[config.mk]
export PLATFORM = asap7
export DESIGN_NAME = jk_seq_ctrl
export DESIGN_NICKNAME = d
export VERILOG_FILES = /design/src/rtl/jk_seq_ctrl.sv
export SDC_FILE = /design/constraint.sdc
export NUM_CORES = 1
export LEC_CHECK = 0
export BUFFER_PORTS_ARGS = -buffer_cell BUFx4_ASAP7_75t_R
export CORE_ASPECT_RATIO = 1.1
export CORE_MARGIN = 1
export CORE_UTILIZATION = 45
export CORNER = TC
export CTS_CLUSTER_DIAMETER = 25
export DETAILED_ROUTE_END_ITERATION = 8
export PLACE_DENSITY = 0.68
export SLEW_MARGIN = 20
export SYNTH_ARGS = -nofsm -noshare
export SYNTH_HDL_FRONTEND = slang
export SYNTH_SLANG_ARGS = --single-unit
[constraint.sdc]
# times in ps, capacitances in fF
create_clock -name CLK -period 731 [get_ports CLK]
set_clock_uncertainty 5 [all_clocks]
set_input_delay 73.1 -clock CLK [delete_from_list [all_inputs] [get_ports CLK]]
set_output_delay 73.1 -clock CLK [all_outputs]
set_load 0.5 [all_outputs]
[src/rtl/jk_seq_ctrl.sv]
// Sequencing controller for a bank of falling-edge JK flip-flops (74HC112 style).
// Runs hold/up/down/load commands for a latched number of steps with a BUSY/DONE handshake.
module jk_seq_ctrl #(
  parameter int WIDTH = 4,
  parameter int MOD   = 10
) (
  input  logic             CLK,
  input  logic             R,
  input  logic             START,
  input  logic [1:0]       MODE,
  input  logic [WIDTH-1:0] D,
  input  logic [WIDTH-1:0] STEPS,
  output logic [WIDTH-1:0] J,
  output logic [WIDTH-1:0] K,
  output logic [WIDTH-1:0] Q,
  output logic             BUSY,
  output logic             DONE,
  output logic             CO,
  output logic [1:0]       fsm_state
);

  // Handshake: START is a level request sampled on a falling edge only in IDLE.
  // BUSY is high for exactly STEPS cycles, then DONE is high for one cycle.
  typedef enum logic [1:0] {IDLE = 2'd0, RUN = 2'd1, FINISH = 2'd2} state_t;

  localparam logic [1:0]       M_HOLD = 2'b00;
  localparam logic [1:0]       M_UP   = 2'b01;
  localparam logic [1:0]       M_DOWN = 2'b10;
  localparam logic [1:0]       M_LOAD = 2'b11;
  localparam logic [WIDTH:0]   MOD_X  = (WIDTH+1)'(MOD);
  localparam logic [WIDTH-1:0] TOP    = WIDTH'(MOD - 1);

  state_t           state, state_next;
  logic [1:0]       mode_r;
  logic [WIDTH-1:0] d_r;
  logic [WIDTH-1:0] remaining;
  logic             first_step;
  logic [WIDTH-1:0] q_r;
  logic             co_r;
  logic [WIDTH-1:0] nxt;
  logic             wrap;

  always_ff @(negedge CLK or negedge R) begin
    if (!R) state <= IDLE;
    else    state <= state_next;
  end

  always_comb begin
    state_next = state;
    case (state)
      IDLE:    if (START) state_next = (STEPS == '0) ? FINISH : RUN;
      RUN:     if (remaining == WIDTH'(1)) state_next = FINISH;
      FINISH:  state_next = IDLE;
      default: state_next = IDLE;
    endcase
  end

  always_comb begin
    BUSY = 1'b0;
    DONE = 1'b0;
    J    = '0;
    K    = '0;
    case (state)
      RUN: begin
        BUSY = 1'b1;
        J    = q_r ^ nxt;
        K    = q_r ^ nxt;
      end
      FINISH:  DONE = 1'b1;
      default: ;
    endcase
  end

  // Out-of-range states fall back to 0 (up) or MOD-1 (down).
  always_comb begin
    nxt = q_r;
    case (mode_r)
      M_UP:   nxt = ({1'b0, q_r} >= MOD_X - 1'b1) ? '0 : q_r + WIDTH'(1);
      M_DOWN: nxt = (q_r == '0 || {1'b0, q_r} >= MOD_X) ? TOP : q_r - WIDTH'(1);
      M_LOAD: if (first_step) nxt = ({1'b0, d_r} < MOD_X) ? d_r : '0;
      M_HOLD: nxt = q_r;
      default: nxt = q_r;
    endcase
  end

  assign wrap = (state == RUN) &&
                ((mode_r == M_UP && q_r == TOP) || (mode_r == M_DOWN && q_r == '0));

  always_ff @(negedge CLK or negedge R) begin
    if (!R) begin
      mode_r     <= M_HOLD;
      d_r        <= '0;
      remaining  <= '0;
      first_step <= 1'b0;
      q_r        <= '0;
      co_r       <= 1'b0;
    end else begin
      // J/K are zero outside RUN, so the bank holds there without a separate enable.
      q_r  <= (J & ~q_r) | (~K & q_r);
      co_r <= wrap;
      case (state)
        IDLE: if (START) begin
          mode_r     <= MODE;
          d_r        <= D;
          remaining  <= STEPS;
          first_step <= 1'b1;
        end
        RUN: begin
          remaining  <= remaining - WIDTH'(1);
          first_step <= 1'b0;
        end
        default: ;
      endcase
    end
  end

  assign Q         = q_r;
  assign CO        = co_r;
  assign fsm_state = state;

endmodule

[asap7_excerpts/config.mk]
# Some lines of asap7/config.mk
# A value set with ?= is a default, which the design's own settings replace.
export DONT_USE_CELLS          = *x1p*_ASAP7* *xp*_ASAP7*
export DONT_USE_CELLS          += SDF* ICG*
export IO_PLACER_H             ?= M4
export IO_PLACER_V             ?= M5
export MIN_ROUTING_LAYER       ?= M2
export MIN_CLK_ROUTING_LAYER   ?= M4
export MAX_ROUTING_LAYER       ?= M7
[asap7_excerpts/tech.lef]
# Some lines of asap7/lef/asap7_tech_1x_201209.lef
LAYER M2
  TYPE ROUTING ;
  DIRECTION HORIZONTAL ;
  WIDTH 0.018 ;
  PITCH 0.045 0.036 ;
END M2
LAYER M3
  TYPE ROUTING ;
  DIRECTION VERTICAL ;
  PITCH 0.036 ;
  WIDTH 0.018 ;
END M3
LAYER M4
  TYPE ROUTING ;
  DIRECTION HORIZONTAL ;
  PITCH 0.048 ;
  WIDTH 0.024 ;
END M4
LAYER M5
  TYPE ROUTING ;
  DIRECTION VERTICAL ;
  PITCH 0.048 ;
  WIDTH 0.024 ;
END M5
LAYER M6
  TYPE ROUTING ;
  DIRECTION HORIZONTAL ;
  PITCH 0.064 ;
  WIDTH 0.032 ;
END M6
LAYER M7
  TYPE ROUTING ;
  DIRECTION VERTICAL ;
  PITCH 0.064 ;
  WIDTH 0.032 ;
  TYPE ROUTING ;
  DIRECTION VERTICAL ;
END M7
# Some lines of asap7/lef/asap7sc7p5t_28_R_1x_220121a.lef
SITE asap7sc7p5t
  CLASS CORE ;
  SIZE 0.054 BY 0.270 ;
END asap7sc7p5t
[asap7_excerpts/setRC.tcl]
# Some lines of asap7/setRC.tcl
# Resistance in kohm and capacitance in fF, per um of wire. Final timing uses extracted values instead.
set_layer_rc -layer M2 -resistance 4.62311E-02 -capacitance 1.84542E-01
set_layer_rc -layer M3 -resistance 3.63251E-02 -capacitance 1.53955E-01
set_layer_rc -layer M4 -resistance 2.03083E-02 -capacitance 1.89434E-01
set_layer_rc -layer M5 -resistance 1.93005E-02 -capacitance 1.71593E-01
set_layer_rc -layer M6 -resistance 1.18619E-02 -capacitance 1.76146E-01
set_layer_rc -layer M7 -resistance 1.25311E-02 -capacitance 1.47030E-01
set_wire_rc -signal -resistance 3.23151E-02 -capacitance 1.73323E-01
set_wire_rc -clock -resistance 5.13971E-02 -capacitance 1.44549E-01
[asap7_excerpts/cells.lib]
/* An excerpt, not the whole library; the values are those that the flow read. It holds, for a
   selection of cell families, the type with the most total area after synthesis of the first run.
   The tables are samples, cut to their first index points. Units and nominal conditions, the same
   in each file, are given once. Everything else is left out. */
/* asap7/lib/NLDM/asap7sc7p5t_AO_RVT_TT_nldm_211120.lib.gz */
library (asap7sc7p5t_AO_RVT_TT_nldm_211120) {
  delay_model : table_lookup;
  capacitive_load_unit (1,ff);
  leakage_power_unit : "1pW";
  time_unit : "1ps";
  voltage_unit : "1V";
  nom_temperature : 25;
  nom_voltage : 0.7;
  operating_conditions (PVT_0P7V_25C) {
    process : 1;
    temperature : 25;
    voltage : 0.7;
  }
  cell (AO21x1_ASAP7_75t_R) {
    area : 0.08748;
    leakage_power () {
      value : 121.333;
    }
    pin (Y) {
      direction : output;
      function : "(A1 * A2) + (B)";
      max_capacitance : 46.08;
    }
    pin (A1) {
      direction : input;
      capacitance : 0.556025;
    }
    pin (A2) {
      direction : input;
      capacitance : 0.57002;
    }
    pin (B) {
      direction : input;
      capacitance : 0.570737;
    }
  }
}
/* asap7/lib/NLDM/asap7sc7p5t_OA_RVT_TT_nldm_211120.lib.gz */
library (asap7sc7p5t_OA_RVT_TT_nldm_211120) {
  cell (OA21x2_ASAP7_75t_R) {
    area : 0.10206;
    leakage_power () {
      value : 177.822;
    }
    pin (Y) {
      direction : output;
      function : "(A1 * B) + (A2 * B)";
      max_capacitance : 92.16;
    }
    pin (A1) {
      direction : input;
      capacitance : 0.554684;
    }
    pin (A2) {
      direction : input;
      capacitance : 0.584891;
    }
    pin (B) {
      direction : input;
      capacitance : 0.572654;
    }
  }
}
/* asap7/lib/NLDM/asap7sc7p5t_SEQ_RVT_TT_nldm_220123.lib */
library (asap7sc7p5t_SEQ_RVT_TT_nldm_220123) {
  power_lut_template (passive_power_template_7x1) {
    variable_1 : input_transition_time;
  }
  cell (DFFASRHQNx1_ASAP7_75t_R) {
    area : 0.37908;
    leakage_power () {
      value : 288.555;
    }
    pin (QN) {
      direction : output;
      function : "IQN";
      max_capacitance : 46.08;
    }
    pin (CLK) {
      direction : input;
      capacitance : 0.462899;
      internal_power () {
        when : "(!D * !RESETN * !SETN * !QN)";
        rise_power (passive_power_template_7x1) {
          index_1 ("5, 10");
          values ( \
            "0.267014, 0.264108" \
          );
        }
      }
    }
    pin (D) {
      direction : input;
      capacitance : 0.561679;
    }
    pin (RESETN) {
      direction : input;
      capacitance : 0.73979;
    }
    pin (SETN) {
      direction : input;
      capacitance : 1.07945;
    }
    ff (IQN,IQNN) {
      clear : "!SETN";
      clocked_on : "CLK";
      next_state : "!D";
      preset : "!RESETN";
    }
  }
}
The excerpt's cells in the synthesized netlist of the first run
{ "synth_cell_usage": {"columns": ["lib_cell", "n", "area_um2"], "rows": [
  ["DFFASRHQNx1", 18, 6.823],
  ["AO21x1", 16, 1.400],
  ["OA21x2", 12, 1.225],
  ["other types (36)", 112, 11.547],
  ["all cells", 158, 20.995]
]} }

==> results by stage, run 1 <==
Critical path:
- The number of cells on the worst reg-to-reg path is 8.
- The highest fanout seen on the critical path is 7.
- The count of buffer and inverter cells on the critical path is 3.
- STA puts the critical path data required time at approximately 650 ps.
- Data arrives at the worst endpoint at 671 ps.
- In this run the critical register-to-register path is launched from mode_r[0].
- The register-to-register path setup slack is 462 ps.
- The top cell family by delay on the critical path is buffers and inverters.
- The origin of the worst setup path is Q[0].
- The reg-to-reg endpoint is Q[2].
- The stage delay of the slowest cell on the critical path is 60 ps.
- The critical path is of the flop to primary output type.
- STA classifies the critical path endpoint as a primary output.
- Traced cell by cell, the critical path runs through BUFx3 -> INVx11 -> AND3x4 -> OA21x2 -> OR4x1 -> AOI21x1 -> BUFx4.
- On the critical path, the stage with the largest delay is an instance of DFFASRHQNx1_ASAP7_75t_R.
- The startpoint type of the worst setup path is a flop.

Floorplanning:
- The floorplan step set the die height to 9.16 um.
- The initial utilization of the core area, before any placement, comes to 0.462.
- The initialized floorplan defines 26 standard-cell rows.
- The floorplan step set the die width to 8.51 um.
- The die footprint is 78.0 um2.
- The floorplan core area is roughly 45 um2.
- The number of top-level pins is 30.

Logic synthesis:
- Counting distinct cell types in the post-synthesis netlist gives 39.
- The number of warnings reported in the yosys synthesis log is 1.
- Synthesis handed over a netlist of 158 instances.
- The most area-hungry cell type in the Yosys netlist is DFFASRHQNx1_ASAP7_75t_R.
- The mapped cell area is 21.0 um2.
- Of the post-synthesis cell area, the dominant cell type holds 0.325.
- Averaged over all synthesized cells, the footprint is 0.133 um2.
- For this run, the register share of the synthesized area comes to 0.325.
- The count of state elements after synthesis is 18.
- In the post-synthesis netlist, the biggest area contributors are DFFASRHQNx1_ASAP7_75t_R 32%, AO21x1_ASAP7_75t_R 6.7%, OA21x2_ASAP7_75t_R 5.8%.

Placed design:
- Input and output buffers added on the ports amount to 29.
- The HPWL after detailed placement is 331 um.
- In this run the cell area measured after placement is 25.3 um2.
- Routability-driven placement finished with a final weighted congestion of 0.523.

Power:
- The worst-case IR drop observed on VDD is 1.91 mV.
- The power per cell area is 11100 nW/um2.
- The leakage component of the power is 0.0212 uW.

Layout:
- The growth of design area from synthesis to finish is 32.9%.
- For this run, the post-layout net count is 246.
- The final antenna diode count is 0.
- The number of fill cells in the layout is approximately 250.
- In the final layout, the share of cells above drive strength 1 is 0.401.
- The cell area after layout is 27.9 um2.

Drt:
- The sum of routed wire length over all layers is 443 um.
- The detailed router's first-iteration violation count is 39.
- Summed over all nets, wire length on M3 after detailed routing comes to 237 um.
- The detail-routed via count per cell is about 6.
- The routed length on M4 is 46 um.
- After detailed routing, the average wire length per cell comes to between 1.5 and 2 um.
- In this run the remaining antenna-violating nets after routing total 0.
- The M2 wire length is approximately 140 um.
- The number of vias in the routed layout is 1737.
- After detailed routing, the number of remaining DRC violations is 0.
- The number of iterations in the first detailed-routing pass is 2.

CTS:
- The number of CTS-inserted buffers is 3.
- The maximum clock path buffer count is 2.
- In this run the number of H-tree levels came out at 1.
- The cell at the root of the clock tree is BUFx2_ASAP7_75t_R.
- Counting every sink on the clock net gives 18.
- TritonCTS built the clock tree.
- The hold buffer count at CTS is 0.
- For the worst-skew pair, the clock arrives at the later sink with an insertion delay of between 60 and 70 ps.
- The clock input transition at the sequential cells of the worst setup and hold paths is between 10 and 15 ps.

Worst hold path:
- The worst min-delay path endpoint is remaining[2].
- The path class of the lowest-slack min-delay path is flop to flop.
- The beginning of the worst hold path is remaining[2].
- The cell count of the worst hold path is 1.

STA:
- The number of setup violations in the final report is 6.
- The sum of negative setup slack is -96.6 ps.
- The setup slack after layout is -18.6 ps.
- The count of final hold-check violations is 0.
- Setup repair after global routing could not meet its margin everywhere.
- The max-slew violation total from the final report is 0.
- For the pin with the worst max-slew slack, the measured transition is 86.1 ps.
- Hold timing on the final database bottoms out at a slack of 59.2 ps.
- The worst slew margin relative to its limit is 0.731.

GRT:
- The global route total overflow is 0.
- In the global route stage, overall resource usage came out at 0.0711.
- The number of global-route vias before repair is approximately 1.7k.
- The wire length of the first global-routing pass is 713 um.
- The largest net degree at the start of global routing is 19.

Job:
- Max-cap violations in this run came to 0.

Status:
- The run finished, with violations left.
- The final reports fail on setup timing.
-- through the flow --
| step | cells | power, uW | setup slack, ps | utilization |
|---|---|---|---|---|
| final | 284 | 309 | -18.6 | 0.613 |
| after global routing | 284 | 321 | -30.4 | 0.613 |
| after CTS | 280 | 304 | -19.2 | 0.604 |
| after detailed placement | 250 | 263 | 31.0 | 0.557 |
| after global placement | 250 | 261 | 30.8 | 0.557 |
| after floorplan | 175 | 231 | 53.3 | - |
-- sequential cells by signal (all words and copies together) (netlist names) --
register    flops
Q               4
d_r             4
remaining       4
fsm_state       2
mode_r          2
CO              1
first_step      1
-- layer usage --
layer	GRT usage	share of wire
M3	0.149	0.53
M2	0.137	0.32
M6	0	0
M4	0.0299	0.10
M5	0.0298	0.041
M7	0	0
-- worst register-to-register path: stages, from the launching register on --
cell                     delay, ps
DFFASRHQNx1_ASAP7_75t_R         69
BUFx3_ASAP7_75t_R               30
INVx3_ASAP7_75t_R                9
BUFx6f_ASAP7_75t_R              19
OA21x2_ASAP7_75t_R              22
AOI221x1_ASAP7_75t_R            14
AOI211x1_ASAP7_75t_R            32
BUFx3_ASAP7_75t_R               28
XNOR2x1_ASAP7_75t_R             20
-- synth_stat cells, drive strengths merged --
master / number
XOR2: 2
NOR3: 1
DFFASRHQN: 18
AND3: 8
AOI211: 1
OA211: 2
OR3: 4
BUF: 15
AND4: 5
AOI221: 2
XNOR2: 4
OR4: 5
TIEHI: 1
AND2: 9
NOR2: 3
OAI21: 3
AO32: 4
INV: 21
AOI22: 1
AO21: 16
AO221: 2
NAND2: 11
OA21: 12
AO22: 1
AOI21: 7
-- placed cells by master, fill, tap and decap left out, types with 2 or more instances in the layout --
| cell type | instances |
|---|---|
| INVx1_ASAP7_75t_R | 30 |
| BUFx4_ASAP7_75t_R | 27 |
| DFFASRHQNx1_ASAP7_75t_R | 18 |
| TIEHIx1_ASAP7_75t_R | 18 |
| BUFx3_ASAP7_75t_R | 18 |
| AO21x1_ASAP7_75t_R | 16 |
| OA21x2_ASAP7_75t_R | 12 |
| NAND2x1_ASAP7_75t_R | 10 |
| AND2x2_ASAP7_75t_R | 8 |
| AOI21x1_ASAP7_75t_R | 7 |
| AND3x1_ASAP7_75t_R | 6 |
| OR4x1_ASAP7_75t_R | 5 |
| AND4x1_ASAP7_75t_R | 5 |
| AO32x1_ASAP7_75t_R | 4 |
| OR3x1_ASAP7_75t_R | 4 |
| BUFx6f_ASAP7_75t_R | 4 |
| NOR2x1_ASAP7_75t_R | 3 |
| OAI21x1_ASAP7_75t_R | 3 |
| BUFx2_ASAP7_75t_R | 3 |
| INVx4_ASAP7_75t_R | 2 |
| INVx2_ASAP7_75t_R | 2 |
| XOR2x2_ASAP7_75t_R | 2 |
| XNOR2x1_ASAP7_75t_R | 2 |
| AO221x1_ASAP7_75t_R | 2 |
| XNOR2x2_ASAP7_75t_R | 2 |
| OA211x2_ASAP7_75t_R | 2 |
| AOI221x1_ASAP7_75t_R | 2 |
| BUFx4f_ASAP7_75t_R | 2 |
-- report_power, final --
part           internal (uW)  switching [uW]
logic                    116            96.4
clock network           14.1            17.7
registers               50.5            14.7
total                    180             129
-- cell type report --
cell class | instances | area [um2] | share of cell area
Multi-Input combinational cell | 103 | 11.1 | 0.399
Tap cell | 52 | 1.52 | 0.0543
Clock inverter | 18 | 0.787 | 0.0282
Sequential cell | 18 | 6.82 | 0.245
Tie cell | 18 | 0.787 | 0.0282
Timing Repair Buffer | 51 | 5.15 | 0.184
Clock buffer | 4 | 0.423 | 0.0152
Inverter | 20 | 1.30 | 0.0465
-- worst max-delay path by stage --
stage	depth (start not counted)	endpoint	slack, ps
floorplan	7	K[3]	53
finish	7	J[1]	-19
CTS	7	J[1]	-19
global route	7	J[1]	-30
global placement	6	J[3]	31
detailed placement	6	K[3]	31
-- cells by family (layout without fill, tap and decap cells) --
group,count (synthesis),count (layout),share of synthesized area
AOI/OAI and AO/OA,51,51,0.269
and+or+nand+nor,46,46,0.213
buffers and inverters,36,93,0.144
DFF,18,18,0.325
xor gates and xnor gates,6,6,0.0472
other,1,18,0.00208
-- repair_timing --
action	in CTS	in global routing
setup buffers	9	4
pin swaps	1	2
endpoints found under the setup margin	8	8
hold endpoints to repair	0	0
resized for setup	6	0
No activity file was read; power rests on OpenSTA's default activity.
==> run 2, diff against run 1 <==
==> constraint.sdc (replaced) <==
# times in ps, capacitances in fF
create_clock -name CLK -period 731 [get_ports CLK]
set_clock_uncertainty 5 [all_clocks]
set_input_delay 146.2 -clock CLK [delete_from_list [all_inputs] [get_ports CLK]]
set_output_delay 146.2 -clock CLK [all_outputs]
set_load 0.5 [all_outputs]
==> results by stage, run 2 (synthesized netlist as in run 1, its figures left out) <==
Status:
- Status: finished with violations (unchanged).
- Failing checks: setup timing (unchanged).

CTS:
- The number of H-tree levels is 1 (unchanged).
- The maximum clock path buffer count came to 2 (unchanged).
- The CTS tree is built (unchanged).
- The clock input transition at the sequential cells of the worst setup and hold paths came to 14 ps (was 15 ps).
- The clock insertion delay at the later pin of the skew report came to 61 ps (was 62 ps).
- The hold buffer count at CTS came to 0 (unchanged).
- The cell at the root of the clock tree is BUFx2_ASAP7_75t_R (unchanged).
- The clock sink total is 18 (unchanged).
- The number of CTS-inserted buffers is 3 (unchanged).

Critical path:
- List of cells traversed by the critical path: BUFx3 -> INVx11 -> AND3x4 -> OA21x2 -> OR4x1 -> AOI21x1 -> BUFx4 (unchanged).
- The critical path class is flop to primary output (unchanged).
- The top cell family by delay on the critical path is buffers and inverters (unchanged).
- The required time of the critical path is 580 ps (was 653 ps).
- The highest fanout seen on the critical path is 4 (was 7).
- The critical path capture point type is a primary output (unchanged).
- The startpoint type of the worst setup path is a flop (unchanged).
- The stage delay of the slowest cell on the critical path is 68 ps (was 60 ps).
- The arrival time at the worst endpoint is 668 ps (was 671 ps).
- The standard cell with the maximum stage delay on the critical path is DFFASRHQNx1_ASAP7_75t_R (unchanged).
- The count of buffer and inverter cells on the critical path is 3 (unchanged).

STA:
- The worst slew margin relative to its limit is 0.732 (was 0.731).
- The number of setup violations in the final report came to 10 (was 6).
- Setup repair after global routing missed its margin: true (unchanged).
- The actual transition at the worst max-transition pin is 85.9 ps (was 86.1 ps).
- The max-slew violation total from the final report is 0 (unchanged).
- The sum of negative setup slack is -691 ps (was -96.6 ps).
- The setup slack after layout came to -88.1 ps (was -18.6 ps).
- The final worst hold slack is 60.3 ps (was 59.2 ps).
- The count of final hold-check violations came to 0 (unchanged).

Layout:
- The growth of design area from synthesis to finish is 47.4% (was 32.9%).
- The layout net count is 274 (was 246).
- The most common cell after layout, fill and taps aside is BUFx3_ASAP7_75t_R (was INVx1_ASAP7_75t_R).
- Leading cell types in the layout, fill and taps excluded: 36 x BUFx3_ASAP7_75t_R, 29 x INVx1_ASAP7_75t_R, 24 x BUFx4_ASAP7_75t_R (was 30 x INVx1_ASAP7_75t_R, 27 x BUFx4_ASAP7_75t_R, 18 x DFFASRHQNx1_ASAP7_75t_R, 18 x TIEHIx1_ASAP7_75t_R, 18 x BUFx3_ASAP7_75t_R).
- The number of fill cells in the layout was 234 (was 253).
- The cell area after layout came to 30.9 um2 (was 27.9 um2).
- The final antenna diode count came to 0 (unchanged).
- The fraction of layout instances using a drive strength above 1 is 0.475 (was 0.401).

Floorplanning:
- The number of cell rows is 26 (unchanged).
- The vertical die dimension is 9.16 um (unchanged).
- The starting utilization of the core area came to 0.462 (unchanged).
- The die width is 8.51 um (unchanged).
- The number of top-level pins was 30 (unchanged).
- The die footprint was 78.0 um2 (unchanged).
- The floorplan core area was 45.5 um2 (unchanged).

Drt:
- The number of vias in the routed layout is 1866 (was 1737).
- The amount of wire on M3 after detailed routing is 270 um (was 237 um).
- The routed length on M4 is 50 um (was 46 um).
- The detailed router's first-iteration violation count is 8 (was 39).
- The post-detailed-route DRC marker count is 0 (unchanged).
- The average wire per standard cell is 1.60 um (was 1.56 um).
- The number of nets with antenna violations after routing is 0 (unchanged).
- The M2 wire length is 158 um (was 141 um).
- The number of iterations in the first detailed-routing pass came to 2 (unchanged).
- The detail-routed via count per cell is 6.00 (was 6.12).
- The sum of routed wire length over all layers is 497 um (was 443 um).

Power:
- The share of power burned in the clock network is 0.072 (was 0.103).
- The maximum vdd drop came to 2.10 mV (was 1.91 mV).
- The sum of internal, switching and leakage power is 354 uW (was 309 uW).
- The net switching component of the power came to 141 uW (was 129 uW).
- The switching share of power is 0.399 (was 0.416).
- The cell-internal power is 213 uW (was 180 uW).
- The register share of total power is 0.181 (was 0.211).
- The power per cell area was 11400 nW/um2 (was 11100 nW/um2).
- The share of total power in combinational logic is 0.748 (was 0.687).
- The leakage component of the power is 0.0255 uW (was 0.0212 uW).

GRT:
- The global route total overflow is 0 (unchanged).
- The total routing resource utilization after global routing is 0.0791 (was 0.0711).
- The number of global-route vias before repair is 1767 (was 1670).
- The wire length of the first global-routing pass came to 788 um (was 713 um).
- The largest net degree at the start of global routing is 19 (unchanged).

Placed design:
- The area of placed instances came to 28.1 um2 (was 25.3 um2).
- The count of buffers from port buffering is 29 (unchanged).
- The half-perimeter wire length after placement is 383 um (was 331 um).
- The routability congestion estimate came to 0.539 (was 0.523).
- The pre-CTS worst setup slack is -24.5 ps (was 31.0 ps).

Job:
- The max-cap violation count is 0 (unchanged).

Worst hold path:
- The path class of the lowest-slack min-delay path is flop to flop (unchanged).
==> run 2: changes by cell type in the layout (fill, tap and decap cells not counted), sizes merged <==
cell	delta
BUF	+27
==> run 2: area by class of cell <==
type,count,area [um2],area share
clock buffer,3,0.219,0.00707
clock inverter,18,0.787,0.0254
inverter,20,1.33,0.0429
multi-input combinational,103,11.3,0.364
sequential,18,6.82,0.221
tap,52,1.52,0.0490
tie,18,0.787,0.0254
timing repair buffer,79,8.22,0.266
==> run 2: layer usage <==
layer  GRT usage  share of wire  vias to the layer above
M7             0              0                        -
M1             -              -                      723
M3         0.174           0.54                      118
M5        0.0254          0.036                        0
M4        0.0305           0.10                       25
M6             0              0                        0
M2         0.152           0.32                     1000
==> run 2: final timing paths <==
path | cells past startpoint | to | slack (ps) | from
max | 7 | J[1] | -88 | Q[0]
min | 1 | remaining[2] | 60 | remaining[2]
max reg2reg | 11 | Q[0] | 421 | fsm_state[0]
min reg2reg | 1 | remaining[2] | 60 | remaining[2]
max in group asynchronous | 1 | remaining[3] | 249 | R
min in group asynchronous | 1 | remaining[0] | 451 | R
==> run 2: per-stage QoR <==
stage	utilization	cells
final	0.680	311
after global placement	0.617	277
after floorplan	-	175
after global routing	0.680	311
after detailed placement	0.617	277
after CTS	0.656	303
==> run 2: what timing repair did <==
item,4_1_cts,5_1_grt
hold endpoints to repair,0,0
pin swaps,2,3
setup buffers,7,10
endpoints found under the setup margin,12,12
resized for setup,10,13
==> run 2: power groups by stage <==
stage | registers (uW) | clock network (uW) | logic, uW
2_1_floorplan | 61.3 | 5.91 | 165
3_3_place_gp | 64.4 | 5.91 | 230
3_5_place_dp | 65.0 | 5.91 | 233
4_1_cts | 64.7 | 25.6 | 247
5_1_grt | 64.9 | 27.8 | 274
6_report | 64.0 | 25.3 | 265
